`config.mk`:
```
export PLATFORM = ihp-sg13g2
export DESIGN_NAME = mem_port
export DESIGN_NICKNAME = d
export VERILOG_FILES = /design/src/rtl/mem_port.sv
export SDC_FILE = /design/constraint.sdc
export NUM_CORES = 1
export LEC_CHECK = 0
export CAP_MARGIN = 20
export CORE_UTILIZATION = 60
export DETAILED_ROUTE_END_ITERATION = 7
export DONT_BUFFER_PORTS = 1
export GPL_TIMING_DRIVEN = 0
export PLACE_DENSITY_LB_ADDON = 0.2
export SYNTH_ARGS = -nofsm -noshare
export SYNTH_HDL_FRONTEND = slang
export SYNTH_SLANG_ARGS = --single-unit
```
`constraint.sdc`:
```
create_clock -name clk -period 3.2 [get_ports clk]
set_input_delay 0.16 -clock clk [delete_from_list [all_inputs] [get_ports clk]]
set_output_delay 0.16 -clock clk [all_outputs]
set_load 0.01 [all_outputs]
```
`src/rtl/mem_port.sv`:
```
// mem_port: single-outstanding memory access sequencer between the core control FSM and a
// simple req/ack memory. It accepts one fetch, load or store strobe while idle. It holds the
// request stable until the memory acks or the wait counter times out, then pulses done.
//
// Ports:
//   clk, reset                   clock, asynchronous active-high reset
//   fetch_req/load_req/store_req one-cycle request strobes (priority fetch > store > load)
//   pc, daddr, wdata             fetch address, load/store address, store data
//   mem_req, mem_we, mem_addr,
//   mem_wdata                    memory request channel, stable while mem_req is high
//   mem_ack, mem_rdata           memory completion and read data
//   ir, inst                     instruction register and its decoded opcode/funct
//   mdr                          load result register
//   stall, done, err             busy indication, completion pulse, sticky timeout flag
module mem_port #(
  parameter int unsigned TIMEOUT = 255
) (
  input  logic        clk,
  input  logic        reset,
  input  logic        fetch_req,
  input  logic        load_req,
  input  logic        store_req,
  input  logic [31:0] pc,
  input  logic [31:0] daddr,
  input  logic [31:0] wdata,
  output logic        mem_req,
  output logic        mem_we,
  output logic [31:0] mem_addr,
  output logic [31:0] mem_wdata,
  input  logic        mem_ack,
  input  logic [31:0] mem_rdata,
  output logic [31:0] ir,
  output logic [5:0]  inst,
  output logic [31:0] mdr,
  output logic        stall,
  output logic        done,
  output logic        err
);

  typedef enum logic [1:0] {StIdle, StAccess, StDone} state_t;
  typedef enum logic [1:0] {KindFetch, KindLoad, KindStore} kind_t;

  // Counter value at which one more ack-less cycle means the access has timed out.
  localparam logic [7:0] CntLast = 8'(TIMEOUT - 1);

  state_t      state_q, state_d;
  kind_t       kind_q, kind_d;
  logic [31:0] addr_q, addr_d;
  logic [31:0] wdata_q, wdata_d;
  logic [7:0]  cnt_q, cnt_d;
  logic [31:0] ir_q, ir_d;
  logic [31:0] mdr_q, mdr_d;
  logic        err_q, err_d;
  logic        any_req;

  assign any_req = fetch_req | load_req | store_req;

  always_comb begin
    state_d = state_q;
    kind_d  = kind_q;
    addr_d  = addr_q;
    wdata_d = wdata_q;
    cnt_d   = cnt_q;
    ir_d    = ir_q;
    mdr_d   = mdr_q;
    err_d   = err_q;
    unique case (state_q)
      StIdle: begin
        if (any_req) begin
          state_d = StAccess;
          cnt_d   = 8'd0;
          if (fetch_req) begin
            kind_d  = KindFetch;
            addr_d  = pc;
            wdata_d = 32'd0;
          end else if (store_req) begin
            kind_d  = KindStore;
            addr_d  = daddr;
            wdata_d = wdata;
          end else begin
            kind_d  = KindLoad;
            addr_d  = daddr;
            wdata_d = 32'd0;
          end
        end
      end
      StAccess: begin
        if (mem_ack) begin
          // An ack in the final counted cycle still completes the access normally.
          if (kind_q == KindFetch) ir_d = mem_rdata;
          if (kind_q == KindLoad)  mdr_d = mem_rdata;
          state_d = StDone;
        end else begin
          cnt_d = cnt_q + 8'd1;
          if (cnt_q == CntLast) begin
            err_d   = 1'b1;
            state_d = StDone;
          end
        end
      end
      StDone:  state_d = StIdle;
      default: state_d = StIdle;
    endcase
  end

  always_ff @(posedge clk or posedge reset) begin
    if (reset) begin
      state_q <= StIdle;
      kind_q  <= KindFetch;
      addr_q  <= 32'd0;
      wdata_q <= 32'd0;
      cnt_q   <= 8'd0;
      ir_q    <= 32'd0;
      mdr_q   <= 32'd0;
      err_q   <= 1'b0;
    end else begin
      state_q <= state_d;
      kind_q  <= kind_d;
      addr_q  <= addr_d;
      wdata_q <= wdata_d;
      cnt_q   <= cnt_d;
      ir_q    <= ir_d;
      mdr_q   <= mdr_d;
      err_q   <= err_d;
    end
  end

  assign mem_req   = (state_q == StAccess);
  assign mem_we    = mem_req & (kind_q == KindStore);
  assign mem_addr  = addr_q;
  assign mem_wdata = wdata_q;
  assign ir        = ir_q;
  assign mdr       = mdr_q;
  assign err       = err_q;
  assign done      = (state_q == StDone);
  // Strobes must not raise stall while reset is holding the block idle.
  assign stall     = mem_req | ((state_q == StIdle) & any_req & ~reset);
  assign inst      = (ir_q[31:26] != 6'd0) ? ir_q[31:26] : ir_q[5:0];

endmodule

```
# Word-level counts from Yosys, hierarchy flattened
# Index checks and enable logic that the tools add are counted.
# W data, S select, Z words.
dict set report op_classes {
  bitwise_logic 8
  add_sub_neg 1
  reduce_logical 10
  muxes 13
  eq_ne 8
}
# op n
set ops {}
lappend ops {{$mux W32} 3}
lappend ops {{$mux W8} 2}
lappend ops {{$pmux W8 S2} 1}
lappend ops {{$reduce_and A3 Y1} 4}
lappend ops {{$mux W2} 5}
lappend ops {{$add A8 B1 Y8 const B} 1}
lappend ops {{$eq A8 B8 Y1 const B} 1}
lappend ops {{$mux W6} 1}
lappend ops {{$reduce_bool A6 Y1} 1}
lappend ops {{$eq A2 B1 Y1 const B} 2}
lappend ops {{$eq A2 B2 Y1 const B} 2}
lappend ops {{$logic_not A2 Y1} 2}
lappend ops {{$ne A2 B2 Y1 const B} 2}
lappend ops {{$pmux W2 S2} 1}
lappend ops {{$reduce_and A2 Y1} 2}
lappend ops {{$and A1 B1 Y1} 3}
lappend ops {{$ne A3 B1 Y1 const B} 1}
lappend ops {{$or A1 B1 Y1} 3}
lappend ops {{$not A1 Y1} 2}
lappend ops {{$reduce_bool A2 Y1} 1}
dict set report totals {
  output_inout_bits 139
  regBits 141
}

# Depth between registers and ports, before layout
# Gate-level depths: netlist of run 1.
dict set report depth {
  depth_word 5
  mapped_depth 8
}

# Worst setup path after synthesis of run 1
# OpenSTA, ideal clock, no wires.
dict set report synth_timing {
  path_type {register to register}
  from {register state_q[1]}
  to {register ir_q[26] (netlist: ir[26])}
  n_path_buf 1
  path_stages_with_launch 5
  arrival_ns 0.870
  period_less_slack_ns 0.992
  required_ns 3.078
  setup_slack_ns 2.208
  cell_sequence {dfrbpq_1 -> nand2b_2 -> nor3_2 -> buf_8 -> mux2_1}
}
dict set report synth_via {
  elab_chain_len 2
}
# element line_no
set synth_rtl {}
lappend synth_rtl {{from (decl)} 46} ;# state_t state_q, state_d;
lappend synth_rtl {{from (signal assigned)} 108} ;# state_q <= StIdle;
lappend synth_rtl {{from (signal assigned)} 117} ;# state_q <= state_d;
lappend synth_rtl {{$eq A2 B1 Y1} 67} ;# unique case (state_q)
lappend synth_rtl {{$reduce_and A3 Y1 (no source line)} --}
lappend synth_rtl {{to (signal assigned)} 122} ;# ir_q <= ir_d;
lappend synth_rtl {{to (decl)} 51} ;# logic [31:0] ir_q, ir_d;
# No other way between the ends.
# A chain may end at the register's enable or synchronous reset.

# Worst setup path in the final report of run 1
dict set report layout_timing {
  from {register state_q[0]}
  to {output port stall}
}
dict set report layout_via {
  elab_chain_len 4
  word_cells_on_any_way 5
}
# element line_no
set layout_rtl {}
lappend layout_rtl {{$logic_not A2 Y1} 137} ;# assign stall = mem_req | ((state_q == StIdle) & any_req & ~reset);
lappend layout_rtl {{$and A1 B1 Y1 (2 in a row)} 137}
lappend layout_rtl {{$or A1 B1 Y1 *} 137}
lappend layout_rtl {{to (decl)} 35} ;# output logic stall,
# Every way passes the cells marked *; elsewhere a longest branch is shown, timed or not.

==> impl_metrics.py, run 1 <==
metrics = {
    "sta": {
        "max_slew_margin_pct": 80.92,
        "rsz0062_at_grt": "no",
        "worst_slack_ps": 1231,
        "finalSetupViolCount": 0,
        "finalCritPeriodShare_pct": 61.53,
        "max_freq_ghz": 0.5079,
        "finClkSkew_ps": 11.77,
        "drv_fanout": 1,
        "fin_crit_ps": 1969,
        "maxSlewViolCount": 0,
        "final_hold_viol_count": 0,
        "worst_slew_pin_slew_ps": 478.4,
        "fin_tns_setup_ps": 0,
    },
    "setup_path": {
        "cp_data_required_time_ps": 3040,
        "critPathKind": "reg -> out",
        "cp_max_fo": 8,
        "cp-start-kind": "register",
        "worstSetupEndpointType": "output pin",
        "crit_arrival_ps": 1810,
    },
    "run_status": {
        "status": "complete, but fails checks",
        "violations": "max-fanout violations",
    },
    "clocking": {
        "cts_tree": "done",
        "clock-sinks": 141,
        "post_cts_resized": 0,
        "clk_latency_ps": 430,
        "clock-root-buffer": "buf_4",
        "clkTransAtPathRegs_ps": 40,
        "clockBufferDepth": 3,
        "cts_buffers": 49,
        "htree_levels": 5,
        "cts_setup_buffers": 0,
    },
    "synth": {
        "synth.avg_cell_area_um2": 21.96,
        "yosys-top-cells-count": "dfrbpq_1, mux2_1, inv_1, o21ai_1, nand2_1",
        "synth_area_leaders": "dfrbpq_1, mux2_1, buf_8",
        "yosys.area_share.xor_xnor_pct": 0.6611,
        "yosysMostFrequentCell": "dfrbpq_1",
        "synth_top_area_cell": "dfrbpq_1",
        "yosys_warnings": 1,
        "synth.cell_area_um2": 10980,
        "synth_compound_area_share_pct": 10.20,
        "seq_area_frac_synth_pct": 62.92,
        "yosysTopAreaCellShare_pct": 62.92,
        "synth_seq_cells": 141,
        "synth_fp_nets": 634,
        "yosys.area_share.simple_pct": 8.595,
        "muxShareOfSynthArea_pct": 10.74,
        "synth_flop_cell": "dfrbpq_1",
        "synth_comb_area_leader": "multiplexers",
        "ys_types": 27,
        "syn_inst": 500,
    },
    "placed_design": {
        "pre_cts_slack_ps": 1611,
        "hpwlAfterDp_um": 18480,
        "placed_area_um2": 11360,
        "port_buffers": 0,
        "routabilityCongestion": 0.5974,
    },
    "routing": {
        "drt_wl_total_um": 28150,
        "viasPerCell": 6.682,
        "dr_wl_metal3_um": 11620,
        "dr.pass1.iters": 5,
        "dr_wl_metal4_um": 1895,
        "vias": 4998,
        "wl_per_cell_um": 37.63,
        "wirelength_metal2_um": 14610,
        "route.detailed.drc": 0,
        "drtIter0Drc": 365,
        "ant_nets": 0,
    },
    "global_route": {
        "antenna_found_initial": 0,
        "grt_overflow": 0,
        "grt.total_usage_pct": 12.87,
        "grt_max_degree": 17,
        "grt_first_pass_wirelength_um": 41260,
        "grt_pass1_vias": 5056,
    },
    "cells_and_area": {
        "drive_gt1_share_pct": 10.83,
        "nets": 871,
        "diodes": 0,
        "regArea_um2": 6907,
        "syn_to_final_growth_pct": 31.56,
        "multi_input_area_um2": 3317,
        "fill_cells": 564,
        "design_area_um2": 14440,
    },
    "floorplan": {
        "row_count": 35,
        "core-area_um2": 17840,
        "boundaryPins": 273,
        "fp.dieW_um": 170.3,
        "dieHeight_um": 170.3,
        "tap_cells": 0,
        "design.die.area_um2": 28990,
        "initial_utilization_pct": 61.53,
    },
    "power": {
        "finalPower_w": 0.006539,
        "power.density_nw_per_um2": 452.7,
        "p_int_w": 0.004894,
        "swShare_pct": 25.15,
        "ir_worst_vdd_v": 0.004586,
        "p_switching_w": 0.001644,
        "p_leak_nw": 363.4,
        "comb_power_share_pct": 19.3,
        "clkPwrFrac_pct": 19.4,
        "p_seq_share_pct": 61.3,
    },
    "min_path": {
        "worst_hold_path_type": "in -> reg",
    },
    "flow_run": {
        "drv_cap": 0,
    },
}
## power by group through the flow
stage          logic (W)  clock network, W  registers, W
6_report         0.00126           0.00127       0.00401
5_1_grt          0.00137           0.00136       0.00408
4_1_cts          0.00121           0.00125       0.00401
3_5_place_dp     0.00109                 0       0.00403
3_3_place_gp    0.000991                 0       0.00405
2_1_floorplan   0.000870                 0       0.00384
## what timing repair did
action	in CTS	in global routing
hold endpoints to repair	130	3
setup endpoints to repair	0	0
hold buffers	125	6
## cell type report
class,instances,share of cell area (%)
Buffer,32,3.756
Clock buffer,49,5.929
Inverter,39,1.470
Clock inverter,13,0.4899
Sequential cell,141,47.82
Multi-Input combinational cell,288,22.96
Timing Repair Buffer,186,17.57
## worst max-delay path, cell delays in order (launching register included)
cell and delay [ps]:
dfrbpq_1 180, buf_8 80, nor2_1 110, o21ai_1 70
buf_2 110, buf_8 80, buf_1 240, buf_8 150
buf_1 150, o21ai_1 210
## flip-flops by register name (all words and copies together), names as in the netlist
signal and flops:
err 1, state_q 2, mem_addr 32, mdr 32
ir 32, mem_wdata 32, cnt_q 8, kind_q 2
## path summary, 6_finish.rpt
path	startpoint	end	slack (ps)	cells past startpoint
worst min register to register	mem_addr[18]$_DFFE_PP0P_	mem_addr[18]$_DFFE_PP0P_	330	2
max in group asynchronous	reset	ir[6]$_DFFE_PP0P_	2360	5
worst min-delay path	store_req	mem_wdata[30]$_DFFE_PP0P_	50	4
worst max-delay path	state_q[0]$_DFFE_PP0P_	stall	1230	9
min in group asynchronous	reset	mdr[19]$_DFFE_PP0P_	220	3
worst max register to register	state_q[0]$_DFFE_PP0P_	mem_addr[10]$_DFFE_PP0P_	1680	10
## stage by stage
step | utilization (%) | hold WS, ps | cells
after floorplan | - | 264.2 | 500
after global placement | 61.53 | 271.8 | 500
after detailed placement | 63.68 | 275.7 | 553
after CTS | 80.32 | -83.15 | 740
after global routing | 80.95 | 40.74 | 748
final | 80.95 | 54.14 | 748
## cells by family (layout without fill, tap and decap cells)
family                 count (synthesis)  after routing
AND/OR/NAND/NOR                      105            105
AO/OA/AOI/OAI                        113            113
buffers and inverters                 71            319
flip-flops                           141            141
XOR/XNOR                               5              5
multiplexers                          65             65
## metal layers
layer	up-vias	share of wire, %	track usage [%]
Metal1	2324	-	-
Metal2	2424	52	33.99
Metal3	244	41	18.41
Metal4	6	6.7	0.9277
Metal5	-	0.11	0
## placed cells by master (no fill, tap or decap), types with 36 or more instances in the layout
master	Yosys	layout
dfrbpq_1	141	141
dlygate4sd3_1	0	131
mux2_1	65	65
buf_1	6	61
inv_1	39	52
o21ai_1	37	37
buf_4	3	36
nand2_1	36	36
No activity file was read; power rests on OpenSTA's default activity.
==> run 2, diff against run 1 <==
Settings changed: ABC_AREA set to 1.
Clock period 3.2 ns to 2 ns, I/O delays scaled along.
==> impl_metrics.py, run 2 <==
metrics = {
    "run_status": {
        "status": "complete, but fails checks",
        "violations": "max-fanout violations",
    },
    "floorplan": {
        "initial_utilization_pct": 61.89,
        "row_count": 35,
        "core-area_um2": 17910,
        "design.die.area_um2": 29210,
        "tap_cells": 0,
        "boundaryPins": 273,
        "fp.dieW_um": 170.9,
        "dieHeight_um": 170.9,
    },
    "setup_path": {
        "crit_arrival_ps": 1750,
        "cp_max_fo": 8,
        "worstSetupEndpointType": "output pin",
        "r2r.worst_path.cells": 9,
        "rrSetupSlack_ps": 290,
        "critPathKind": "reg -> out",
        "cpPeakStageDelay_ps": 200,
        "crit_start": "state_q[1]$_DFFE_PP0P_",
        "slowest_stage": "dfrbpq_1",
        "cp_data_required_time_ps": 1900,
        "r2r-start": "state_q[1]$_DFFE_PP0P_",
        "cp_cell_sequence": "nor2_1, nand2_1, buf_4, buf_1, buf_2, buf_1, o21ai_1",
        "crit_top_cell": "buf_1",
        "reg2reg_to": "mdr[15]$_DFFE_PP0P_",
        "cp-start-kind": "register",
    },
    "sta": {
        "worst_slew_pin_slew_ps": 256.0,
        "worst_slack_ps": 150.5,
        "max_slew_margin_pct": 89.79,
        "rsz0062_at_grt": "no",
        "max_freq_ghz": 0.5407,
        "finClkSkew_ps": 11.07,
        "fin_tns_setup_ps": 0,
        "fin_crit_ps": 1849,
        "finalSetupViolCount": 0,
        "maxSlewViolCount": 0,
        "final_hold_viol_count": 0,
        "finalCritPeriodShare_pct": 92.47,
        "drv_fanout": 1,
    },
    "clocking": {
        "clockBufferDepth": 3,
        "clock-root-buffer": "buf_4",
        "clkTransAtPathRegs_ps": 40,
        "cts_setup_buffers": 0,
        "cts_buffers": 49,
        "cts_tree": "done",
        "clock-sinks": 141,
        "clk_latency_ps": 430,
        "htree_levels": 5,
        "post_cts_resized": 0,
    },
    "cells_and_area": {
        "syn_to_final_growth_pct": 32.18,
        "final_common_cell": "dfrbpq_1",
        "nets": 1041,
        "regArea_um2": 6907,
        "fin_util_pct": 81.81,
        "final_cell_mix": "dfrbpq_1, o21ai_1, dlygate4sd3_1, nand2_1, inv_1",
        "final_cell_count_no_fill": 918,
        "multi_input_area_um2": 3248,
        "fill_cells": 586,
        "diodes": 0,
        "drive_gt1_share_pct": 9.150,
    },
    "routing": {
        "dr.pass1.iters": 4,
        "wl_per_cell_um": 35.77,
        "route.detailed.drc": 0,
        "drtIter0Drc": 553,
        "ant_nets": 0,
        "viasPerCell": 6.659,
        "vias": 6113,
        "drt_wl_total_um": 32830,
    },
    "global_route": {
        "antenna_found_initial": 0,
        "grt_overflow": 0,
        "grt_max_degree": 17,
        "grt_pass1_vias": 5946,
        "grt.total_usage_pct": 14.85,
        "grt_first_pass_wirelength_um": 47630,
    },
    "min_path": {
        "holdPathEnd": "mem_wdata[31]$_DFFE_PP0P_",
        "worst_hold_path_type": "in -> reg",
        "whs_path_depth": 4,
        "hold_start": "fetch_req",
    },
    "power": {
        "p_leak_nw": 346.8,
        "finalPower_w": 0.01052,
        "ir_worst_vdd_v": 0.02932,
        "power.density_nw_per_um2": 717.9,
    },
    "synth": {
        "synth_top_area_cell": "dfrbpq_1",
        "synth.avg_cell_area_um2": 16.79,
        "seq_area_frac_synth_pct": 62.32,
        "synth_area_leaders": "dfrbpq_1, o21ai_1, nand2_1",
        "yosys-top-cells-count": "dfrbpq_1, o21ai_1, nand2_1, inv_1, a21oi_1",
        "ys_types": 22,
        "yosysTopAreaCellShare_pct": 62.32,
        "synth_seq_cells": 141,
        "synth_fp_nets": 794,
        "synth.cell_area_um2": 11080,
        "synth_flop_cell": "dfrbpq_1",
        "yosysMostFrequentCell": "dfrbpq_1",
        "syn_inst": 660,
        "yosys_warnings": 1,
    },
    "placed_design": {
        "numPlacedInstances": 720,
        "routabilityCongestion": 0.5988,
        "hpwlAfterDp_um": 21060,
        "pre_cts_slack_ps": 515.1,
        "port_buffers": 0,
    },
    "flow_run": {
        "drv_cap": 0,
    },
}
run 2: cell count changes in the layout (fill, tap and decap cells not counted), moves of 33 or more:
cell and change:
o21ai_1 +102, mux2_1 -65, a22oi_1 -33, nor2b_1 -33
nand2_1 +80, inv_1 +53
run 2: report_power, final:
part | internal (W) | switching [W]
clock | 0.00121 | 0.000856
combinational | 0.000789 | 0.00120
sequential | 0.00551 | 0.000956
total | 0.00750 | 0.00301
run 2: cell type report:
| type | instances | area share [%] |
|---|---|---|
| Timing Repair Buffer | 196 | 18.01 |
| Buffer | 38 | 2.712 |
| Clock inverter | 13 | 0.4830 |
| Sequential cell | 141 | 47.15 |
| Clock buffer | 49 | 5.845 |
| Multi-Input combinational cell | 385 | 22.17 |
| Inverter | 96 | 3.641 |
run 2: worst max path at each step:
stage,slack (ps),endpoint,cells past startpoint
2_1_floorplan,460,cnt_q[0]$_DFFE_PP0P_,1
5_1_grt,40,stall,7
3_3_place_gp,70,mem_wdata[13]$_DFFE_PP0P_,1
4_1_cts,170,stall,7
3_5_place_dp,520,ir[10]$_DFFE_PP0P_,9
6_report,150,stall,7
run 2: worst max-delay path, delay by kind of cell, from the launching register on:
kind / cells / cell delay (ps)
compound gates: 1 / 200
buf+inv: 4 / 640
flops: 1 / 200
simple gates: 2 / 290
run 2: cells by family after synthesis:
| logic type | Yosys count | synth area share (%) |
|---|---|---|
| AND/OR/NAND/NOR | 204 | 14.45 |
| AO/OA/AOI/OAI | 181 | 14.85 |
| flip-flops | 141 | 62.32 |
| buffers and inverters | 134 | 8.381 |
run 2: metal layers:
layer	track usage (%)	routed length, µm	vias up
Metal5	0	17	-
Metal4	1.688	2645	4
Metal3	19.90	12950	412
Metal2	40.31	17220	2976
Metal1	-	-	2721
run 2: what timing repair did:
item,4_1_cts,5_1_grt
hold buffers,134,0
endpoints found under the hold margin,140,0
setup endpoints to repair,0,0
run 2: metrics by stage:
stage          instance area (µm²)  hold WS [ps]
2_1_floorplan                11090         210.5
3_3_place_gp                 11090         212.3
3_5_place_dp                 11520         214.8
4_1_cts                      14640         25.80
5_1_grt                      14650         47.45
6_report                     14650         32.86
==> run 3, diff against run 2 <==
Settings changed: CELL_PAD_IN_SITES_DETAIL_PLACEMENT set to 1, CELL_PAD_IN_SITES_GLOBAL_PLACEMENT set to 1, CORE_UTILIZATION 60 to 47.
==> impl_metrics.py, run 3 (synthesis results as in run 2) <==
metrics = {
    "cells_and_area": {
        "design_area_um2": 15280,
        "final_common_cell": "dfrbpq_1",
        "diodes": 0,
        "syn_to_final_growth_pct": 37.81,
        "fill_cells": 1384,
        "final_cell_count_no_fill": 916,
        "nets": 1039,
        "drive_gt1_share_pct": 9.170,
        "final_cell_mix": "dfrbpq_1, o21ai_1, dlygate4sd3_1, nand2_1, inv_1",
    },
    "clocking": {
        "cts_tree": "done",
        "clock-root-buffer": "buf_8",
        "clock-sinks": 141,
        "cts_buffers": 49,
        "clockBufferDepth": 3,
        "clkTransAtPathRegs_ps": 20,
        "clk_latency_ps": 370,
        "htree_levels": 5,
        "cts_setup_buffers": 0,
    },
    "power": {
        "p_leak_nw": 533.6,
        "p_seq_share_pct": 54.3,
        "ir_worst_vdd_v": 0.01108,
        "comb_power_share_pct": 16.8,
        "finalPower_w": 0.01194,
        "p_int_w": 0.008698,
        "power.density_nw_per_um2": 781.4,
        "p_switching_w": 0.003238,
        "swShare_pct": 27.13,
        "clkPwrFrac_pct": 29.0,
    },
    "routing": {
        "viasPerCell": 6.379,
        "vias": 5843,
        "drtIter0Drc": 435,
        "wl_per_cell_um": 39.23,
        "route.detailed.drc": 0,
        "drt_wl_total_um": 35930,
        "dr.pass1.iters": 4,
        "ant_nets": 0,
    },
    "floorplan": {
        "design.die.area_um2": 35560,
        "initial_utilization_pct": 47.88,
        "core-area_um2": 23150,
        "fp.dieW_um": 188.6,
        "boundaryPins": 273,
        "tap_cells": 0,
        "row_count": 40,
        "dieHeight_um": 188.6,
    },
    "run_status": {
        "status": "complete, but fails checks",
        "violations": "max-fanout violations",
    },
    "sta": {
        "max_slew_margin_pct": 88.70,
        "finClkSkew_ps": 5.399,
        "finalCritPeriodShare_pct": 87.07,
        "final_hold_viol_count": 0,
        "maxSlewViolCount": 0,
        "finalSetupViolCount": 0,
        "rsz0062_at_grt": "no",
        "fin_crit_ps": 1741,
        "worst_slew_pin_slew_ps": 283.4,
        "fin_tns_setup_ps": 0,
        "drv_fanout": 1,
        "hold-worst-slack_ps": 35.18,
        "max_freq_ghz": 0.5742,
    },
    "setup_path": {
        "critPathKind": "reg -> reg",
        "cp_max_fo": 8,
        "crit_start": "state_q[1]$_DFFE_PP0P_",
        "reg2reg_to": "ir[30]$_DFFE_PP0P_",
        "cp-start-kind": "register",
        "rrSetupSlack_ps": 260,
        "r2r.worst_path.cells": 10,
        "cp_data_required_time_ps": 2250,
        "worstSetupEndpointType": "register",
        "r2r-start": "state_q[1]$_DFFE_PP0P_",
        "crit_arrival_ps": 1990,
    },
    "global_route": {
        "antenna_found_initial": 0,
        "grt_overflow": 0,
        "grt.total_usage_pct": 13.15,
        "grt_max_degree": 17,
        "grt_first_pass_wirelength_um": 51720,
        "grt_pass1_vias": 6084,
    },
    "placed_design": {
        "placed_area_um2": 11510,
        "port_buffers": 0,
        "hpwlAfterDp_um": 22770,
        "numPlacedInstances": 719,
        "routabilityCongestion": 0.6116,
    },
    "min_path": {
        "worst_hold_path_type": "in -> reg",
        "holdPathEnd": "ir[31]$_DFFE_PP0P_",
        "whs_path_depth": 4,
        "hold_start": "mem_ack",
    },
    "flow_run": {
        "drv_cap": 0,
    },
}
==> run 3: changes by cell type in the layout (fill, tap and decap cells not counted), sizes merged <==
cell,previous run,this run
dlygate4sd3,134,133
buf,149,148
==> run 3: stage by stage <==
step / util (%) / worst slack (ps)
after global routing: 65.98 / 144.5
after detailed placement: 49.73 / 551.8
after global placement: 47.88 / 27.90
after CTS: 65.92 / 266.9
final: 65.98 / 258.6
after floorplan: - / 463.0
==> run 3: area by class of cell <==
| cell class | count | area [µm²] | share of cell area (%) |
|---|---|---|---|
| Inverter | 96 | 533.4 | 3.492 |
| Clock inverter | 13 | 70.76 | 0.4632 |
| Clock buffer | 49 | 1504 | 9.847 |
| Buffer | 38 | 397.4 | 2.601 |
| Multi-Input combinational cell | 385 | 3248 | 21.26 |
| Sequential cell | 141 | 6907 | 45.22 |
| Timing Repair Buffer | 194 | 2615 | 17.12 |
==> run 3: critical path: stages, from the launching register on <==
cell	delay, ps
dfrbpq_1	190
inv_4	30
nand2_2	120
inv_2	110
nand4_1	120
buf_4	120
buf_1	170
buf_4	130
buf_1	150
o21ai_1	100
dlygate4sd3_1	380
==> run 3: routing by layer <==
layer	share of wire, %	GRT usage [%]	wire [µm]
Metal3	41	18.59	14710
Metal5	0	0	0
Metal4	5.0	0.9923	1792
Metal2	54	35.08	19430
==> run 3: what timing repair did <==
action / in CTS / in global routing
hold buffers: 133 / 0
gates resized for setup: 0 / 0
hold endpoints to repair: 137 / 0
==> run 3: worst max-delay path by stage <==
stage,end,cells after the start
final,ir[30]$_DFFE_PP0P_,10
after global routing,ir[30]$_DFFE_PP0P_,9
after CTS,ir[30]$_DFFE_PP0P_,10
after detailed placement,mdr[6]$_DFFE_PP0P_,9
after global placement,mem_wdata[19]$_DFFE_PP0P_,1
after floorplan,cnt_q[0]$_DFFE_PP0P_,1
==> run 3: power groups by stage <==
stage | Combinational, W | Sequential, W | Clock (W)
finish | 0.00200 | 0.00648 | 0.00346
global route | 0.00222 | 0.00659 | 0.00361
detailed placement | 0.00167 | 0.00649 | 0
floorplan | 0.00117 | 0.00613 | 0
global placement | 0.00144 | 0.00650 | 0
CTS | 0.00188 | 0.00648 | 0.00344
